==> src/rtl/anspwm_pkg.sv <==
// Shared types and constants for the ANS-PWM quantizer sequencer.
// Pipeline latency is derived from stage count and per-stage latencies.
package anspwm_pkg;

   localparam int SAMPLE_W       = 16;
   localparam int NSTAGES_DEF    = 3;
   localparam int STAGE_LAT_DEF  = 3;
   localparam int ADD_LAT_DEF    = 1;
   localparam int MIN_PERIOD_DEF = 8;

   typedef enum logic [1:0] {
      IDLE  = 2'd0,
      RUN   = 2'd1,
      DRAIN = 2'd2
   } state_t;

   function automatic int pipe_lat(input int nstages, input int stage_lat, input int add_lat);
      return nstages * stage_lat + add_lat;
   endfunction

endpackage

==> src/rtl/anspwm_tokline.sv <==
// DEPTH-deep 1-bit token shift register: shift_out is shift_in delayed DEPTH clocks.
// Shifts every cycle, no backpressure; empty means no token remains once the output bit leaves.
module anspwm_tokline #(
   parameter int DEPTH = 10
) (
   input  logic clk,
   input  logic rst_n,
   input  logic shift_in,
   output logic shift_out,
   output logic empty
);

   logic [DEPTH-1:0] tok_q;
   logic [DEPTH-1:0] tok_d;

   always_comb begin
      tok_d = {tok_q[DEPTH-2:0], shift_in};
   end

   always_ff @(posedge clk or negedge rst_n) begin
      if (!rst_n) begin
         tok_q <= '0;
      end else begin
         tok_q <= tok_d;
      end
   end

   assign shift_out = tok_q[DEPTH-1];
   // The top bit leaves this cycle, so only the lower bits decide whether anything stays in flight.
   assign empty     = ~|tok_q[DEPTH-2:0];

endmodule

==> src/rtl/anspwm_seq_ctrl.sv <==
// ANS-PWM sequencer: launches one buffered target per frame into stage 1, res_valid LAT clocks later.
// One-entry input buffer, s_ready drops when full unless consumed this cycle; closed in DRAIN.
module anspwm_seq_ctrl
   import anspwm_pkg::*;
#(
   parameter int NSTAGES    = NSTAGES_DEF,
   parameter int STAGE_LAT  = STAGE_LAT_DEF,
   parameter int ADD_LAT    = ADD_LAT_DEF,
   parameter int MIN_PERIOD = MIN_PERIOD_DEF
) (
   input  logic                clk,
   input  logic                rst_n,
   input  logic                enable,
   input  logic [SAMPLE_W-1:0] period,
   input  logic                s_valid,
   input  logic [SAMPLE_W-1:0] s_data,
   output logic                s_ready,
   output logic                st_load,
   output logic [SAMPLE_W-1:0] st_target,
   output logic                frame_start,
   output logic                res_valid,
   output logic                underrun,
   output logic                busy
);

   localparam int                LAT   = pipe_lat(NSTAGES, STAGE_LAT, ADD_LAT);
   localparam logic [SAMPLE_W-1:0] MIN_P = MIN_PERIOD[SAMPLE_W-1:0];
   localparam logic [SAMPLE_W-1:0] ONE   = {{(SAMPLE_W-1){1'b0}}, 1'b1};

   state_t              state_q, state_d;
   logic [SAMPLE_W-1:0] per_q, per_d;
   logic [SAMPLE_W-1:0] cnt_q, cnt_d;
   logic                buf_full_q, buf_full_d;
   logic [SAMPLE_W-1:0] buf_q, buf_d;
   logic [SAMPLE_W-1:0] st_target_q, st_target_d;
   logic                underrun_q, underrun_d;

   logic load;
   logic accept;
   logic tok_empty;

   // Gating with enable keeps a frame boundary that coincides with disable from launching.
   assign load    = (state_q == RUN) && enable && (cnt_q == '0);
   assign s_ready = (state_q != DRAIN) && (!buf_full_q || load);
   assign accept  = s_valid && s_ready;

   always_comb begin
      state_d     = state_q;
      per_d       = per_q;
      cnt_d       = cnt_q;
      buf_full_d  = buf_full_q;
      buf_d       = buf_q;
      st_target_d = st_target_q;
      underrun_d  = underrun_q;

      case (state_q)
         IDLE: begin
            if (enable) begin
               state_d    = RUN;
               per_d      = (period < MIN_P) ? MIN_P : period;
               cnt_d      = '0;
               underrun_d = 1'b0;
            end
         end
         RUN: begin
            if (!enable) begin
               state_d = DRAIN;
               cnt_d   = '0;
            end else if (cnt_q == per_q - ONE) begin
               cnt_d = '0;
            end else begin
               cnt_d = cnt_q + ONE;
            end
         end
         DRAIN: begin
            if (tok_empty) begin
               state_d = IDLE;
            end
         end
         default: state_d = IDLE;
      endcase

      if (load) begin
         if (buf_full_q) begin
            st_target_d = buf_q;
            buf_full_d  = 1'b0;
         end else begin
            underrun_d  = 1'b1;
         end
      end

      // Refill after the load so a same-cycle consume and accept leaves the buffer full.
      if (accept) begin
         buf_d      = s_data;
         buf_full_d = 1'b1;
      end
   end

   always_ff @(posedge clk or negedge rst_n) begin
      if (!rst_n) begin
         state_q     <= IDLE;
         per_q       <= MIN_P;
         cnt_q       <= '0;
         buf_full_q  <= 1'b0;
         buf_q       <= '0;
         st_target_q <= '0;
         underrun_q  <= 1'b0;
      end else begin
         state_q     <= state_d;
         per_q       <= per_d;
         cnt_q       <= cnt_d;
         buf_full_q  <= buf_full_d;
         buf_q       <= buf_d;
         st_target_q <= st_target_d;
         underrun_q  <= underrun_d;
      end
   end

   anspwm_tokline #(
      .DEPTH(LAT)
   ) u_tokline (
      .clk      (clk),
      .rst_n    (rst_n),
      .shift_in (load),
      .shift_out(res_valid),
      .empty    (tok_empty)
   );

   assign st_load     = load;
   assign frame_start = load;
   assign st_target   = st_target_q;
   assign underrun    = underrun_q;
   assign busy        = (state_q != IDLE);

endmodule

==> config.mk <==
export PLATFORM = ihp-sg13g2
export DESIGN_NAME = anspwm_seq_ctrl
export DESIGN_NICKNAME = d
export VERILOG_FILES = /design/src/rtl/anspwm_pkg.sv /design/src/rtl/anspwm_tokline.sv /design/src/rtl/anspwm_seq_ctrl.sv
export SDC_FILE = /design/constraint.sdc
export NUM_CORES = 1
export LEC_CHECK = 0
export BUFFER_PORTS_ARGS = -buffer_cell sg13g2_buf_2
export CAP_MARGIN = 10
export CELL_PAD_IN_SITES_DETAIL_PLACEMENT = 1
export CELL_PAD_IN_SITES_GLOBAL_PLACEMENT = 1
export CORE_MARGIN = 18
export CORE_UTILIZATION = 51
export CTS_CLUSTER_DIAMETER = 50
export DETAILED_ROUTE_END_ITERATION = 10
export GPL_ROUTABILITY_DRIVEN = 0
export PLACE_DENSITY_LB_ADDON = 0.1
export SYNTH_ARGS = -nofsm -noshare
export SYNTH_HDL_FRONTEND = slang
export SYNTH_SLANG_ARGS = --single-unit
==> constraint.sdc <==
create_clock -name clk -period 3.61 [get_ports clk]
set_clock_uncertainty 0.15 [all_clocks]
set_input_delay 0.9025 -clock clk [delete_from_list [all_inputs] [get_ports clk]]
set_output_delay 0.9025 -clock clk [all_outputs]
set_load 0.005 [all_outputs]
After elaboration in Yosys (flattened, before gate mapping)
Cells that the tools add are included.
{ "totals": {"in_bits": 36, "out_inout_bits": 22, "regBits": 78} }
{ "classes": {"n_mux": 15, "order_cmp": 1, "n_eq_ne": 7, "add_sub_neg": 2, "n_reduce_logical": 16} }
{ "op_table": {"columns": ["operator", "n"], "rows": [
  ["$mux 16", 4],
  ["$pmux 16 s2", 1],
  ["$add 16x1->16 const B", 1],
  ["$eq 16x16->1", 1],
  ["$logic_not 16->1", 1],
  ["$lt 16x4->1 const B", 1],
  ["$sub 16x1->16 const B", 1],
  ["$reduce_or 9->1", 1],
  ["$ne 2x2->1 const B", 4],
  ["$mux 1", 6],
  ["$mux 2", 3],
  ["$pmux 2 s3", 1],
  ["$reduce_and 2->1", 3],
  ["$reduce_bool 2->1", 3],
  ["$logic_and 1x1->1", 4],
  ["$reduce_and 3->1", 1],
  ["$eq 2x1->1 const B", 1],
  ["$eq 2x2->1 const B", 1],
  ["$logic_not 2->1", 1],
  ["$logic_not 1->1", 1],
  ["$logic_or 1x1->1", 1]
]} }

Longest topological paths before layout
Gate-level depths: netlist of run 1.
{ "depth": {"depth_word": 7, "mapped_depth": 10} }

Cells and area by module
From an unflattened synthesis of run 1, not the netlist that was laid out.
{ "unflattened": {"hier_cells": 308, "area_unflattened_um2": 6567.9} }
{ "by_module_without_submodules": {"columns": ["module", "n_inst", "area_each_um2", "cells_per_inst", "seq_area_each_um2"], "rows": [
  ["anspwm_seq_ctrl", 1, 6029.0, 295, 3331.2],
  ["anspwm_tokline", 1, 538.9, 13, 489.9]
]} }

Worst setup path before layout of run 1
OpenSTA, ideal clock, no wires.
{ "synth_path": {"kind": "input to output", "from": "input port enable", "to": "output port st_load", "stages": 5, "arrival_ps": 1549, "slack_ps": 1008, "required_time_ps": 2558, "path_cell_list": "nor2b_2 nand2_1 or4_1 inv_1 buf_1"} }
{ "synth_between": {"elab_chain_cells": 2} }
{ "synth_rtl": {"columns": ["item", "line_no", "source"], "rows": [
  ["from (decl)", "anspwm_seq_ctrl.sv:13", "input logic enable,"],
  ["$logic_and 1x1->1 (2 in series)", "anspwm_seq_ctrl.sv:43", "assign load = (state_q == RUN) && enable && (cnt_q == '0);"],
  ["to (decl)", "anspwm_seq_ctrl.sv:18", "output logic st_load,"]
]} }
No other way between the ends.

Worst setup path in the final report of run 1
{ "layout_path": {"from": "input port enable", "to": "output port s_ready"} }
{ "layout_between": {"elab_chain_cells": 4} }
{ "layout_rtl": {"columns": ["item", "line_no", "source"], "rows": [
  ["$logic_and 1x1->1 (2 in series)", "anspwm_seq_ctrl.sv:43", null],
  ["$logic_or 1x1->1", "anspwm_seq_ctrl.sv:44", "assign s_ready = (state_q != DRAIN) && (!buf_full_q || load);"],
  ["$logic_and 1x1->1", "anspwm_seq_ctrl.sv:44", null],
  ["to (decl)", "anspwm_seq_ctrl.sv:17", "output logic s_ready,"]
]} }
No other way between the ends.

==> summary.md, run 1 <==
| Metric | Value |
|---|---|
| First-pass GRT wire length | `20400 um` |
| Critical path class | `input pin to output port` |
| Crit. End Element | `output port` |
| Hold Crit Endpoint | `u_tokline.tok_q[7]$_DFF_PN0_` |
| Design area | `7790 um2` |
| CTS max path bufs | `2` |
| IO Port Bufs | `57` |
| Peak supply drop | `3.88 mV` |
| Area contributors post-synth | `dfrbpq_1 (56%), mux2_1 (12%), xor2_1 (2.5%)` |
| Period utilization | `0.789` |
| Clk Latency, worst-skew pair | `0.33 ns` |
| Die ar. | `approximately 23000 um2` |
| Hold Vio Cnt, Final | `0` |
| Cts bufs inserted | `17` |
| R2r worst-path depth | `8` |
| Synthesis-to-layout area growth | `14.0%` |
| Post-Place Setup Slack | `~0.77 ns` |
| Layout cell share with drive strength beyond 1 | `0.223` |
| Clock Sinks | `78` |
| Violated checks | `max-fanout violations` |
| Crit path launch | `enable` |
| Most frequent CP cell | `buf_2` |
| Setup bufs post-CTS | `0` |
| Minimum clock period | `between 2 and 3 ns` |
| Post-detail-place hpwl | `9540 um` |
| Largest net degree at the start of global routing | `17` |
| TritonCTS clock tree | `done` |
| FMAX | `0.351 GHz` |
| Core area | `around 13000 um2` |
| Worst reg2reg path endpoint | `cnt_q[11]$_DFFE_PN0P_` |
| Routed wl Metal3 | `5080 um` |
| Yosys reg bits | `78` |
| Setup repair after global routing missed its margin | `no` |
| Max-fanout violation count | `1` |
| Top Metal Used | `Metal4` |
| Die X-Extent | `around 150 um` |
| Ant. Diodes | `0` |
| Cts hold-fix bufs | `0` |
| Top-area cell type share of the netlist area | `0.559` |
| Top FF cell, synth | `dfrbpq_1` |
| WL/cell | `29.8 um` |
| Hold path start | `u_tokline.tok_q[6]$_DFF_PN0_` |
| Crit-path slowest cell | `or4_1` |
| Worst Hold Depth | `0` |
| Tap cells | `0` |
| Mean post-synth cell area | `20.4 um2` |
| Metal2 WL | `just over 7000 um` |
| # IOs | `just under 60` |
| Power Density | `388 nW/um2` |
| Remaining Overflow, GRT | `0` |
| Syn nets | `372` |
| CP max stage delay | `0.28 ns` |
| Metal4 wire length | `283 um` |
| Cell Chain, Critical Path | `buf_2 > nor2b_2 > nand2_1 > or4_1 > a21oi_2 > buf_2` |
| FF-to-FF Start | `per_q[4]$_DFFE_PN0P_` |
| Vias in the first global route | `2979` |
| Crit path required time | `2.56 ns` |
| Inst Count DP | `403` |
| # DRC | `0` |
| Fin. max-slew vios | `0` |
| Measured slew at the worst slew-check pin | `0.290 ns` |
| Worst hold path type | `register to register` |
| Outcome | `finished with violations` |
| Clock transition at the registers of the reported paths | `0.03 ns` |
| All-layer global routing usage | `0.0780` |
| Post-DRT Antenna Nets | `0` |
| Initial drt markers | `143` |
| Post-DP Area | `7390 um2` |
| Initial Util | `0.523` |
| Drt pass-1 iters | `5` |
| Overall Power | `between 0.003 and 0.004 W` |
| Critical Path AT | `roughly 1.8 ns` |
| Final setup violation count | `0` |
| Initial antenna violation count | `0` |
| Post-CTS Resized | `0` |
| Syn Inst Count | `336` |
| Post-Syn Area | `6840 um2` |
| Max_cap viols | `0` |
| Slew margin rel. | `0.884` |
| Sequential area share after synthesis | `0.559` |
| Final #Nets | `between 400 and 500` |
| Leading area contributor after synthesis | `dfrbpq_1` |
| Vias per inst | `~6.5` |
| Clock root cell | `buf_4` |
| Layout Cells excl Fill | `422` |
| Worst setup margin | `0.762 ns` |
| DIE HEIGHT | `approximately 150 um` |
| R2R setup slack | `1.68 ns` |
| Worst setup SP type | `input pin` |
| Overall routed net length | `between 10000 and 15000 um` |
| H-tree levels | `4` |
| DR vias | `2723` |
| Synth cell types | `35` |
| Setup_tns | `0 ns` |
| Fillers | `798` |
| Synth Warn # | `1` |
| Max Fanout on Critical Path | `6` |
| Pleak | `between 300 and 400 nW` |
| # rows | `30` |
worst max path at each step:
stage | end | cells past startpoint | slack (ns)
2_1_floorplan | st_load | 5 | 1.01
3_3_place_gp | s_ready | 6 | 0.82
3_5_place_dp | s_ready | 6 | 0.77
4_1_cts | s_ready | 6 | 0.77
5_1_grt | s_ready | 6 | 0.68
6_report | s_ready | 6 | 0.76
cell usage in the layout (no fill, tap or decap):
cell,instances
dfrbpq_1,78
buf_2,57
mux2_1,46
buf_1,23
inv_1,22
nand2_1,16
buf_8,16
nor2_1,15
nor3_1,14
o21ai_1,13
nor4_1,12
xor2_1,12
nand4_1,10
xnor2_1,10
nor3_2,10
and2_1,9
nand3_1,8
nor2b_1,7
a22oi_1,7
a21oi_1,6
or4_1,5
or2_1,5
nand2b_1,4
nor4_2,4
nor2_2,2
nand3b_1,2
nor2b_2,1
a21oi_2,1
mux2_2,1
nand2b_2,1
a221oi_1,1
or3_1,1
a21o_1,1
and3_1,1
buf_4,1
area by class of cell:
class	instances	area, um2	area share
Clock buffer	17	392	0.0503
Clock inverter	2	10.9	0.00140
Inverter	20	109	0.0140
Multi-Input combinational cell	225	2780	0.356
Sequential cell	78	3820	0.490
Timing Repair Buffer	80	684	0.0878
metrics by stage:
step                      hold slack, ns   util
after floorplan                   0.0428      -
after global placement            0.0467  0.566
after detailed placement          0.0510  0.566
after CTS                         0.0595  0.597
after global routing              0.0639  0.597
final                             0.0609  0.597
cells in the mapped netlist, types with 2 or more instances:
cell type and count:
a21oi_1 6, a22oi_1 7, and2_1 9, buf_1 7, buf_2 3, buf_4 2, dfrbpq_1 78, inv_1 20
mux2_1 46, nand2_1 16, nand2b_1 4, nand3_1 8, nand3b_1 2, nand4_1 10, nor2_1 15, nor2_2 2
nor2b_1 7, nor3_1 14, nor3_2 10, nor4_1 12, nor4_2 4, o21ai_1 13, or2_1 5, or4_1 5
xnor2_1 10, xor2_1 12
critical path, delay by kind of cell:
kind | cells | cell delay (ns)
AND/OR/NAND/NOR | 3 | 0.60
AO/OA/AOI/OAI | 1 | 0.11
buffers and inverters | 2 | 0.18
where the power goes:
group | switching [W] | internal [W] | total [W]
clock | 0.000222 | 0.000335 | 0.000557
sequential | 0.000165 | 0.00162 | 0.00178
combinational | 0.000308 | 0.000375 | 0.000682
kinds of logic after synthesis:
family,Yosys count,share of synthesized area
and+or+nand+nor,127,0.192
DFF,78,0.559
muxes,47,0.125
buffers and inverters,33,0.0350
AOI/OAI and AO/OA,29,0.0424
xor gates and xnor gates,22,0.0467
sequential cells by signal, summed over array words and instances (netlist names):
name and cells:
cnt_q 16, per_q 16, u_tokline.tok_q 10, state_q 2, underrun 1, st_target 16, buf_full_q 1, buf_q 16
metal layers:
| metal | global-route usage | up-vias |
|---|---|---|
| Metal1 | - | 1419 |
| Metal2 | 0.210 | 1265 |
| Metal3 | 0.113 | 39 |
| Metal4 | 0.00138 | 0 |
| Metal5 | 0 | - |
(Power assumes the default switching activity.)
==> inputs of run 2 (changes only) <==
--- a/config.mk
+++ b/config.mk
@@ -5,12 +5,13 @@
 export SDC_FILE = /design/constraint.sdc
 export NUM_CORES = 1
 export LEC_CHECK = 0
+export ABC_AREA = 1
 export BUFFER_PORTS_ARGS = -buffer_cell sg13g2_buf_2
 export CAP_MARGIN = 10
 export CELL_PAD_IN_SITES_DETAIL_PLACEMENT = 1
 export CELL_PAD_IN_SITES_GLOBAL_PLACEMENT = 1
 export CORE_MARGIN = 18
-export CORE_UTILIZATION = 51
+export CORE_UTILIZATION = 41
 export CTS_CLUSTER_DIAMETER = 50
 export DETAILED_ROUTE_END_ITERATION = 10
 export GPL_ROUTABILITY_DRIVEN = 0
==> constraint.sdc (replaced) <==
create_clock -name clk -period 2.6 [get_ports clk]
set_clock_uncertainty 0.15 [all_clocks]
set_input_delay 0.65 -clock clk [delete_from_list [all_inputs] [get_ports clk]]
set_output_delay 0.65 -clock clk [all_outputs]
set_load 0.005 [all_outputs]
==> summary.md, run 2 <==
| Metric | Value |
|---|---|
| Outcome | `finished with violations` |
| Violated checks | `max-fanout violations` |
| Crit-path slowest cell | `and3_1` |
| Setup_tns | `0 ns (unchanged)` |
| Cts hold-fix bufs | `0 (unchanged)` |
| Worst hold path type | `register to register` |
| First-pass GRT wire length | `19200 um (-6.0%)` |
| H-tree levels | `4 (unchanged)` |
| Hold Vio Cnt, Final | `0 (unchanged)` |
| Most frequent cells in the layout | `nand2_1 (95), dfrbpq_1 (78), buf_2 (59), inv_1 (38), nand3_1 (31)` |
| CP top delay family | `simple AND/OR/NAND/NOR gates` |
| Power Density | `521 nW/um2 (+34%)` |
| Buffer and inverter count on the worst path | `3 (+1)` |
| CTS max path bufs | `2 (unchanged)` |
| IO Port Bufs | `57 (unchanged)` |
| Peak supply drop | `4.80 mV (+24%)` |
| Compound-Gate Fraction of Synth Area | `0.0388 (-0.00360)` |
| Crit. End Element | `output port` |
| Synthesis-to-layout area growth | `14.8%` |
| Simple-Gate Fraction of Synth Area | `0.217 (+0.0247)` |
| # rows | `33 (+10%)` |
| # IOs | `58 (unchanged)` |
| Mean post-synth cell area | `17.4 um2 (-14%)` |
| Count leader, synth | `nand2_1` |
| Tap cells | `0 (unchanged)` |
| Critical path class | `input pin to output port` |
| DIE HEIGHT | `165 um (+8.4%)` |
| Period utilization | `0.856` |
| WL/cell | `24.4 um (-18%)` |
| Pleak | `515 nW (+52%)` |
| Clock transition at the registers of the reported paths | `0.03 ns (about the same)` |
| Overall routed net length | `11800 um (-6.5%)` |
| Main combinational cell family by area after synthesis | `simple AND/OR/NAND/NOR gates` |
| Synth cell types | `25 (-29%)` |
| Area contributors post-synth | `dfrbpq_1 (56%), nand2_1 (10%), mux2_1 (7.2%)` |
| Most used routing layer | `Metal2` |
| Leading area contributor after synthesis | `dfrbpq_1` |
| Critical Path AT | `1.42 ns (-0.38 ns)` |
| Mux cell area share after synthesis | `0.0723 (-0.0527)` |
| TritonCTS clock tree | `done` |
| Post-Syn Area | `6780 um2 (-0.88%)` |
| CP max stage delay | `0.15 ns (-0.13 ns)` |
| FMAX | `0.450 GHz` |
| Vias per inst | `5.63 (-13%)` |
| Metal4 Usage GRT | `0 (-0.00138)` |
| Most common cell after layout, fill and taps aside | `nand2_1` |
| Setup bufs post-CTS | `0 (unchanged)` |
| Ant. Diodes | `0 (unchanged)` |
| Metal2 GRT Util | `0.157 (-0.0529)` |
| Fillers | `1064 (+33%)` |
| Syn Inst Count | `389 (+16%)` |
| Top-area cell type share of the netlist area | `0.564 (+0.00491)` |
| Minimum clock period | `2.22 ns` |
| DR vias | `2710 (-0.48%)` |
| Syn nets | `425 (+14%)` |
| Post-DP Area | `7380 um2 (-0.20%)` |
| Grt Metal3 use | `0.0982 (-0.0148)` |
| Top FF cell, synth | `dfrbpq_1` |
| Core area | `16000 um2 (+22%)` |
| Final #Nets | `517 (+13%)` |
| Initial Util | `0.424 (-0.0995)` |
| Slew margin rel. | `0.862 (-0.0223)` |
| Vias in the first global route | `3099 (+4.0%)` |
| Die ar. | `27100 um2 (+18%)` |
| Initial drt markers | `76 (-47%)` |
| Remaining Overflow, GRT | `0 (unchanged)` |
| Post-CTS Resized | `0 (unchanged)` |
| Clock root cell | `buf_4` |
| Top cells by count, synth | `nand2_1 (95), dfrbpq_1 (78), inv_1 (36), nand3_1 (31), mux2_1 (27)` |
| Sequential area share after synthesis | `0.564 (+0.00491)` |
| Yosys reg bits | `78 (unchanged)` |
| Max-fanout violation count | `1 (unchanged)` |
| Max Fanout on Critical Path | `6 (unchanged)` |
| Post-DRT Antenna Nets | `0 (unchanged)` |
| R2R setup slack | `0.48 ns (-1.20 ns)` |
| Drt pass-1 iters | `4 (-1)` |
| Crit path required time | `1.80 ns (-0.76 ns)` |
| Final setup violation count | `0 (unchanged)` |
| Max_cap viols | `0 (unchanged)` |
| Largest net degree at the start of global routing | `17 (unchanged)` |
| Cell Chain, Critical Path | `buf_2 > inv_1 > nor2_2 > and3_1 > nand2_1 > nand2_1 > and2_1 > buf_2` |
| Layout cell share with drive strength beyond 1 | `0.179 (-0.0440)` |
| Design area | `7780 um2 (-0.19%)` |
| Post-detail-place hpwl | `9440 um (-0.96%)` |
| # DRC | `0 (unchanged)` |
| Clock Sinks | `78 (unchanged)` |
| Setup repair after global routing missed its margin | `no` |
| XOR/XNOR Fraction of Synth Area | `0.0600 (+0.0133)` |
| All-layer global routing usage | `0.0622 (-0.0158)` |
| Clk Latency, worst-skew pair | `0.33 ns (about the same)` |
| Cts bufs inserted | `17 (unchanged)` |
| Die X-Extent | `165 um (+8.4%)` |
| Synth Warn # | `1 (unchanged)` |
| Fin. max-slew vios | `0 (unchanged)` |
| Worst setup SP type | `input pin` |
| Initial antenna violation count | `0 (unchanged)` |
| Measured slew at the worst slew-check pin | `0.346 ns (+0.0560 ns)` |
run 2: cell types whose count changed after synthesis, sizes merged, moves of 8 or more:
| cell | before | now |
|---|---|---|
| and2 | 9 | 1 |
| inv | 20 | 36 |
| mux2 | 47 | 27 |
| nand2 | 16 | 98 |
| nand3 | 8 | 31 |
| nor3 | 24 | 5 |
| nor4 | 16 | 5 |
| o21ai | 13 | 24 |
| xnor2 | 10 | 25 |
| xor2 | 12 | 3 |
run 2: cells by family (layout without fill, tap and decap cells):
group | Yosys count | count (layout)
AO/OA/AOI/OAI | 29 | 29
XOR/XNOR | 28 | 28
buffers and inverters | 49 | 141
flip-flops | 78 | 78
multiplexers | 27 | 27
AND/OR/NAND/NOR | 178 | 178
run 2: cell type report:
cell class              instances  area (um2)  area share
clock buffers                  17         392      0.0504
clock inverters                 2        10.9     0.00140
inverters                      36         196      0.0252
multi-input cells             262        2630       0.338
flip-flops and latches         78        3820       0.491
repair buffers                 86         731      0.0940
run 2: metrics by stage:
step           utilization  total power [W]  hold slack, ns  worst slack [ns]  cells
4_1_cts              0.487          0.00410          0.0552             0.370    481
6_report             0.487          0.00405          0.0572             0.375    481
5_1_grt              0.487          0.00427          0.0588             0.151    481
2_1_floorplan            -          0.00298          0.0428             0.620    389
3_3_place_gp         0.461          0.00328          0.0455             0.416    462
3_5_place_dp         0.461          0.00332          0.0470             0.375    462
run 2: power by group:
group / switching [W] / internal, W / total [W]
clock: 0.000311 / 0.000465 / 0.000776
sequential: 0.000178 / 0.00223 / 0.00241
combinational: 0.000429 / 0.000442 / 0.000871
run 2: metal layers:
metal	routed length [um]	share of wire	vias up
Metal1	-	-	1512
Metal3	4980	0.42	4
Metal4	40	0.0034	0
Metal5	0	0	-
Metal2	6740	0.57	1194
run 2: path summary, 6_finish.rpt:
check                                             start                           end  depth (start not counted)
max                                              enable                       s_ready                          8
min                        u_tokline.tok_q[3]$_DFF_PN0_  u_tokline.tok_q[4]$_DFF_PN0_                          0
max reg2reg                        cnt_q[1]$_DFFE_PN0P_         cnt_q[15]$_DFFE_PN0P_                         16
min reg2reg                u_tokline.tok_q[3]$_DFF_PN0_  u_tokline.tok_q[4]$_DFF_PN0_                          0
max in group asynchronous                         rst_n         cnt_q[11]$_DFFE_PN0P_                          4
min in group asynchronous                         rst_n        state_q[0]$_DFFE_PN0P_                          1
run 2: worst reg2reg max path: cells and delay by family, from the launching register on:
kind | cells | stage delay [ns]
xor gates and xnor gates | 1 | 0.08
and+or+nand+nor | 15 | 1.51
DFF | 1 | 0.27
==> inputs of run 3 (changes only) <==
--- a/config.mk
+++ b/config.mk
@@ -14,8 +14,8 @@
 export CORE_UTILIZATION = 41
 export CTS_CLUSTER_DIAMETER = 50
 export DETAILED_ROUTE_END_ITERATION = 10
-export GPL_ROUTABILITY_DRIVEN = 0
 export PLACE_DENSITY_LB_ADDON = 0.1
+export RECOVER_POWER = 25
 export SYNTH_ARGS = -nofsm -noshare
 export SYNTH_HDL_FRONTEND = slang
 export SYNTH_SLANG_ARGS = --single-unit
==> summary.md, run 3 (same netlist as run 2, synthesis figures left out) <==
| Metric | Value |
|---|---|
| Outcome | `finished with violations` |
| Violated checks | `max-fanout violations` |
| Remaining Overflow, GRT | `0 (unchanged)` |
| DR vias | `2703 (-0.26%)` |
| Initial antenna violation count | `0 (unchanged)` |
| Comb pwr share | `0.215 (about the same)` |
| Post-DRT Antenna Nets | `0 (unchanged)` |
| Tap cells | `0 (unchanged)` |
| # IOs | `58 (unchanged)` |
| Switching pwr | `0.000916 W (-0.14%)` |
| Register area | `3820 um2 (unchanged)` |
| Area of the multi-input gates | `2630 um2 (unchanged)` |
| Pleak | `515 nW (about the same)` |
| FMAX | `0.444 GHz (-1.2%)` |
| Core area | `16000 um2 (unchanged)` |
| # rows | `33 (unchanged)` |
| Worst hold path type | `register to register` |
| Drt pass-1 iters | `4 (unchanged)` |
| All-layer global routing usage | `0.0622 (unchanged)` |
| Metal4 Usage GRT | `0 (unchanged)` |
| Cts hold-fix bufs | `0 (unchanged)` |
| Layout Utilization | `0.486 (about the same)` |
| Crit. End Element | `output port` |
| Setup repair after global routing missed its margin | `no` |
| Initial drt markers | `90 (+18%)` |
| Post-CTS Resized | `0 (unchanged)` |
| Post-detail-place hpwl | `9440 um (unchanged)` |
| RD Place Congestion | `roughly 0.48` |
| H-tree levels | `4 (unchanged)` |
| Vias in the first global route | `3099 (unchanged)` |
| Clock root cell | `buf_4` |
| Power Density | `521 nW/um2 (about the same)` |
| Initial Util | `0.424 (unchanged)` |
| IO Port Bufs | `57 (unchanged)` |
| Layout cell share with drive strength beyond 1 | `0.173 (-0.00624)` |
| Fin. max-slew vios | `0 (unchanged)` |
| Most common cell after layout, fill and taps aside | `nand2_1` |
| Cts bufs inserted | `17 (unchanged)` |
| Synthesis-to-layout area growth | `14.7% (about the same)` |
| First-pass GRT wire length | `19200 um (unchanged)` |
| Slew margin rel. | `0.862 (about the same)` |
| Minimum clock period | `2.25 ns (+0.0266 ns)` |
| # DRC | `0 (unchanged)` |
| Critical path class | `input pin to output port` |
| Ant. Diodes | `0 (unchanged)` |
| Setup bufs post-CTS | `0 (unchanged)` |
| Worst setup SP type | `input pin` |
| Die ar. | `27100 um2 (unchanged)` |
| Grt Metal3 use | `0.0982 (unchanged)` |
| Fillers | `1067 (+0.28%)` |
| Clock share of power | `0.191 (about the same)` |
| Metal2 GRT Util | `0.157 (unchanged)` |
| Max Fanout on Critical Path | `6 (unchanged)` |
| TritonCTS clock tree | `done` |
| Measured slew at the worst slew-check pin | `0.346 ns (-0.0000243 ns)` |
| Clock transition at the registers of the reported paths | `0.03 ns (about the same)` |
| Period utilization | `0.866 (+0.0102)` |
| Clock Sinks | `78 (unchanged)` |
| Internal | `0.00314 W (about the same)` |
| Crit path required time | `1.80 ns (about the same)` |
| Final setup violation count | `0 (unchanged)` |
| Critical Path AT | `1.45 ns (+0.03 ns)` |
| Max-fanout violation count | `1 (unchanged)` |
| Final #Nets | `517 (unchanged)` |
| CTS max path bufs | `2 (unchanged)` |
| Hold Vio Cnt, Final | `0 (unchanged)` |
| Sequential share of power | `0.594 (about the same)` |
| Most used routing layer | `Metal2` |
| Peak supply drop | `4.80 mV (about the same)` |
| Clk Latency, worst-skew pair | `0.33 ns (about the same)` |
| Overall routed net length | `11700 um (-0.17%)` |
| Largest net degree at the start of global routing | `17 (unchanged)` |
| Vias per inst | `5.62 (-0.26%)` |
| Max_cap viols | `0 (unchanged)` |
| Setup_tns | `0 ns (unchanged)` |
| Overall Power | `0.00405 W (about the same)` |
| Hold slack | `0.0572 ns (+0.000000400 ns)` |
| Switching portion of total power | `0.226 (about the same)` |
| WL/cell | `24.4 um (-0.17%)` |
| DIE HEIGHT | `165 um (unchanged)` |
| Most frequent cells in the layout | `nand2_1 (95), dfrbpq_1 (78), buf_2 (56), inv_1 (38), nand3_1 (31)` |
| Die X-Extent | `165 um (unchanged)` |
run 3: final timing paths:
check	cells after the start	start	slack [ns]	to
min	0	u_tokline.tok_q[3]$_DFF_PN0_	0.06	u_tokline.tok_q[4]$_DFF_PN0_
min in group asynchronous	1	rst_n	0.50	state_q[0]$_DFFE_PN0P_
min reg2reg	0	u_tokline.tok_q[3]$_DFF_PN0_	0.06	u_tokline.tok_q[4]$_DFF_PN0_
max reg2reg	16	cnt_q[1]$_DFFE_PN0P_	0.48	cnt_q[15]$_DFFE_PN0P_
max	8	enable	0.35	s_ready
max in group asynchronous	4	rst_n	1.17	cnt_q[11]$_DFFE_PN0P_
run 3: critical path, stage by stage:
cell	delay, ns
buf_1	0.07
inv_1	0.08
nor2_2	0.14
and3_1	0.15
nand2_1	0.10
nand2_1	0.07
and2_1	0.10
buf_2	0.08
run 3: cell type report:
cell class                      instances  area share
Timing Repair Buffer                   86      0.0933
Clock inverter                          2     0.00140
Inverter                               36      0.0252
Sequential cell                        78       0.491
Multi-Input combinational cell        262       0.338
Clock buffer                           17      0.0504
run 3: power groups by stage:
stage	Combinational [W]	Clock [W]	Sequential, W
final	0.000871	0.000775	0.00241
after global routing	0.000987	0.000840	0.00245
after CTS	0.000891	0.000795	0.00241
after detailed placement	0.000885	0	0.00243
after global placement	0.000862	0	0.00242
after floorplan	0.000607	0	0.00237
run 3: routing by layer:
layer | wire length (um) | vias up
Metal2 | 6750 | 1186
Metal5 | 0 | -
Metal1 | - | 1512
Metal3 | 4960 | 5
Metal4 | 23 | 0
run 3: per-stage QoR:
stage / setup slack (ns) / instance area (um2) / instances
after floorplan: 0.620 / 6780 / 389
after global placement: 0.416 / 7380 / 462
after detailed placement: 0.375 / 7380 / 462
after CTS: 0.370 / 7780 / 481
after global routing: 0.151 / 7770 / 481
final: 0.349 / 7770 / 481
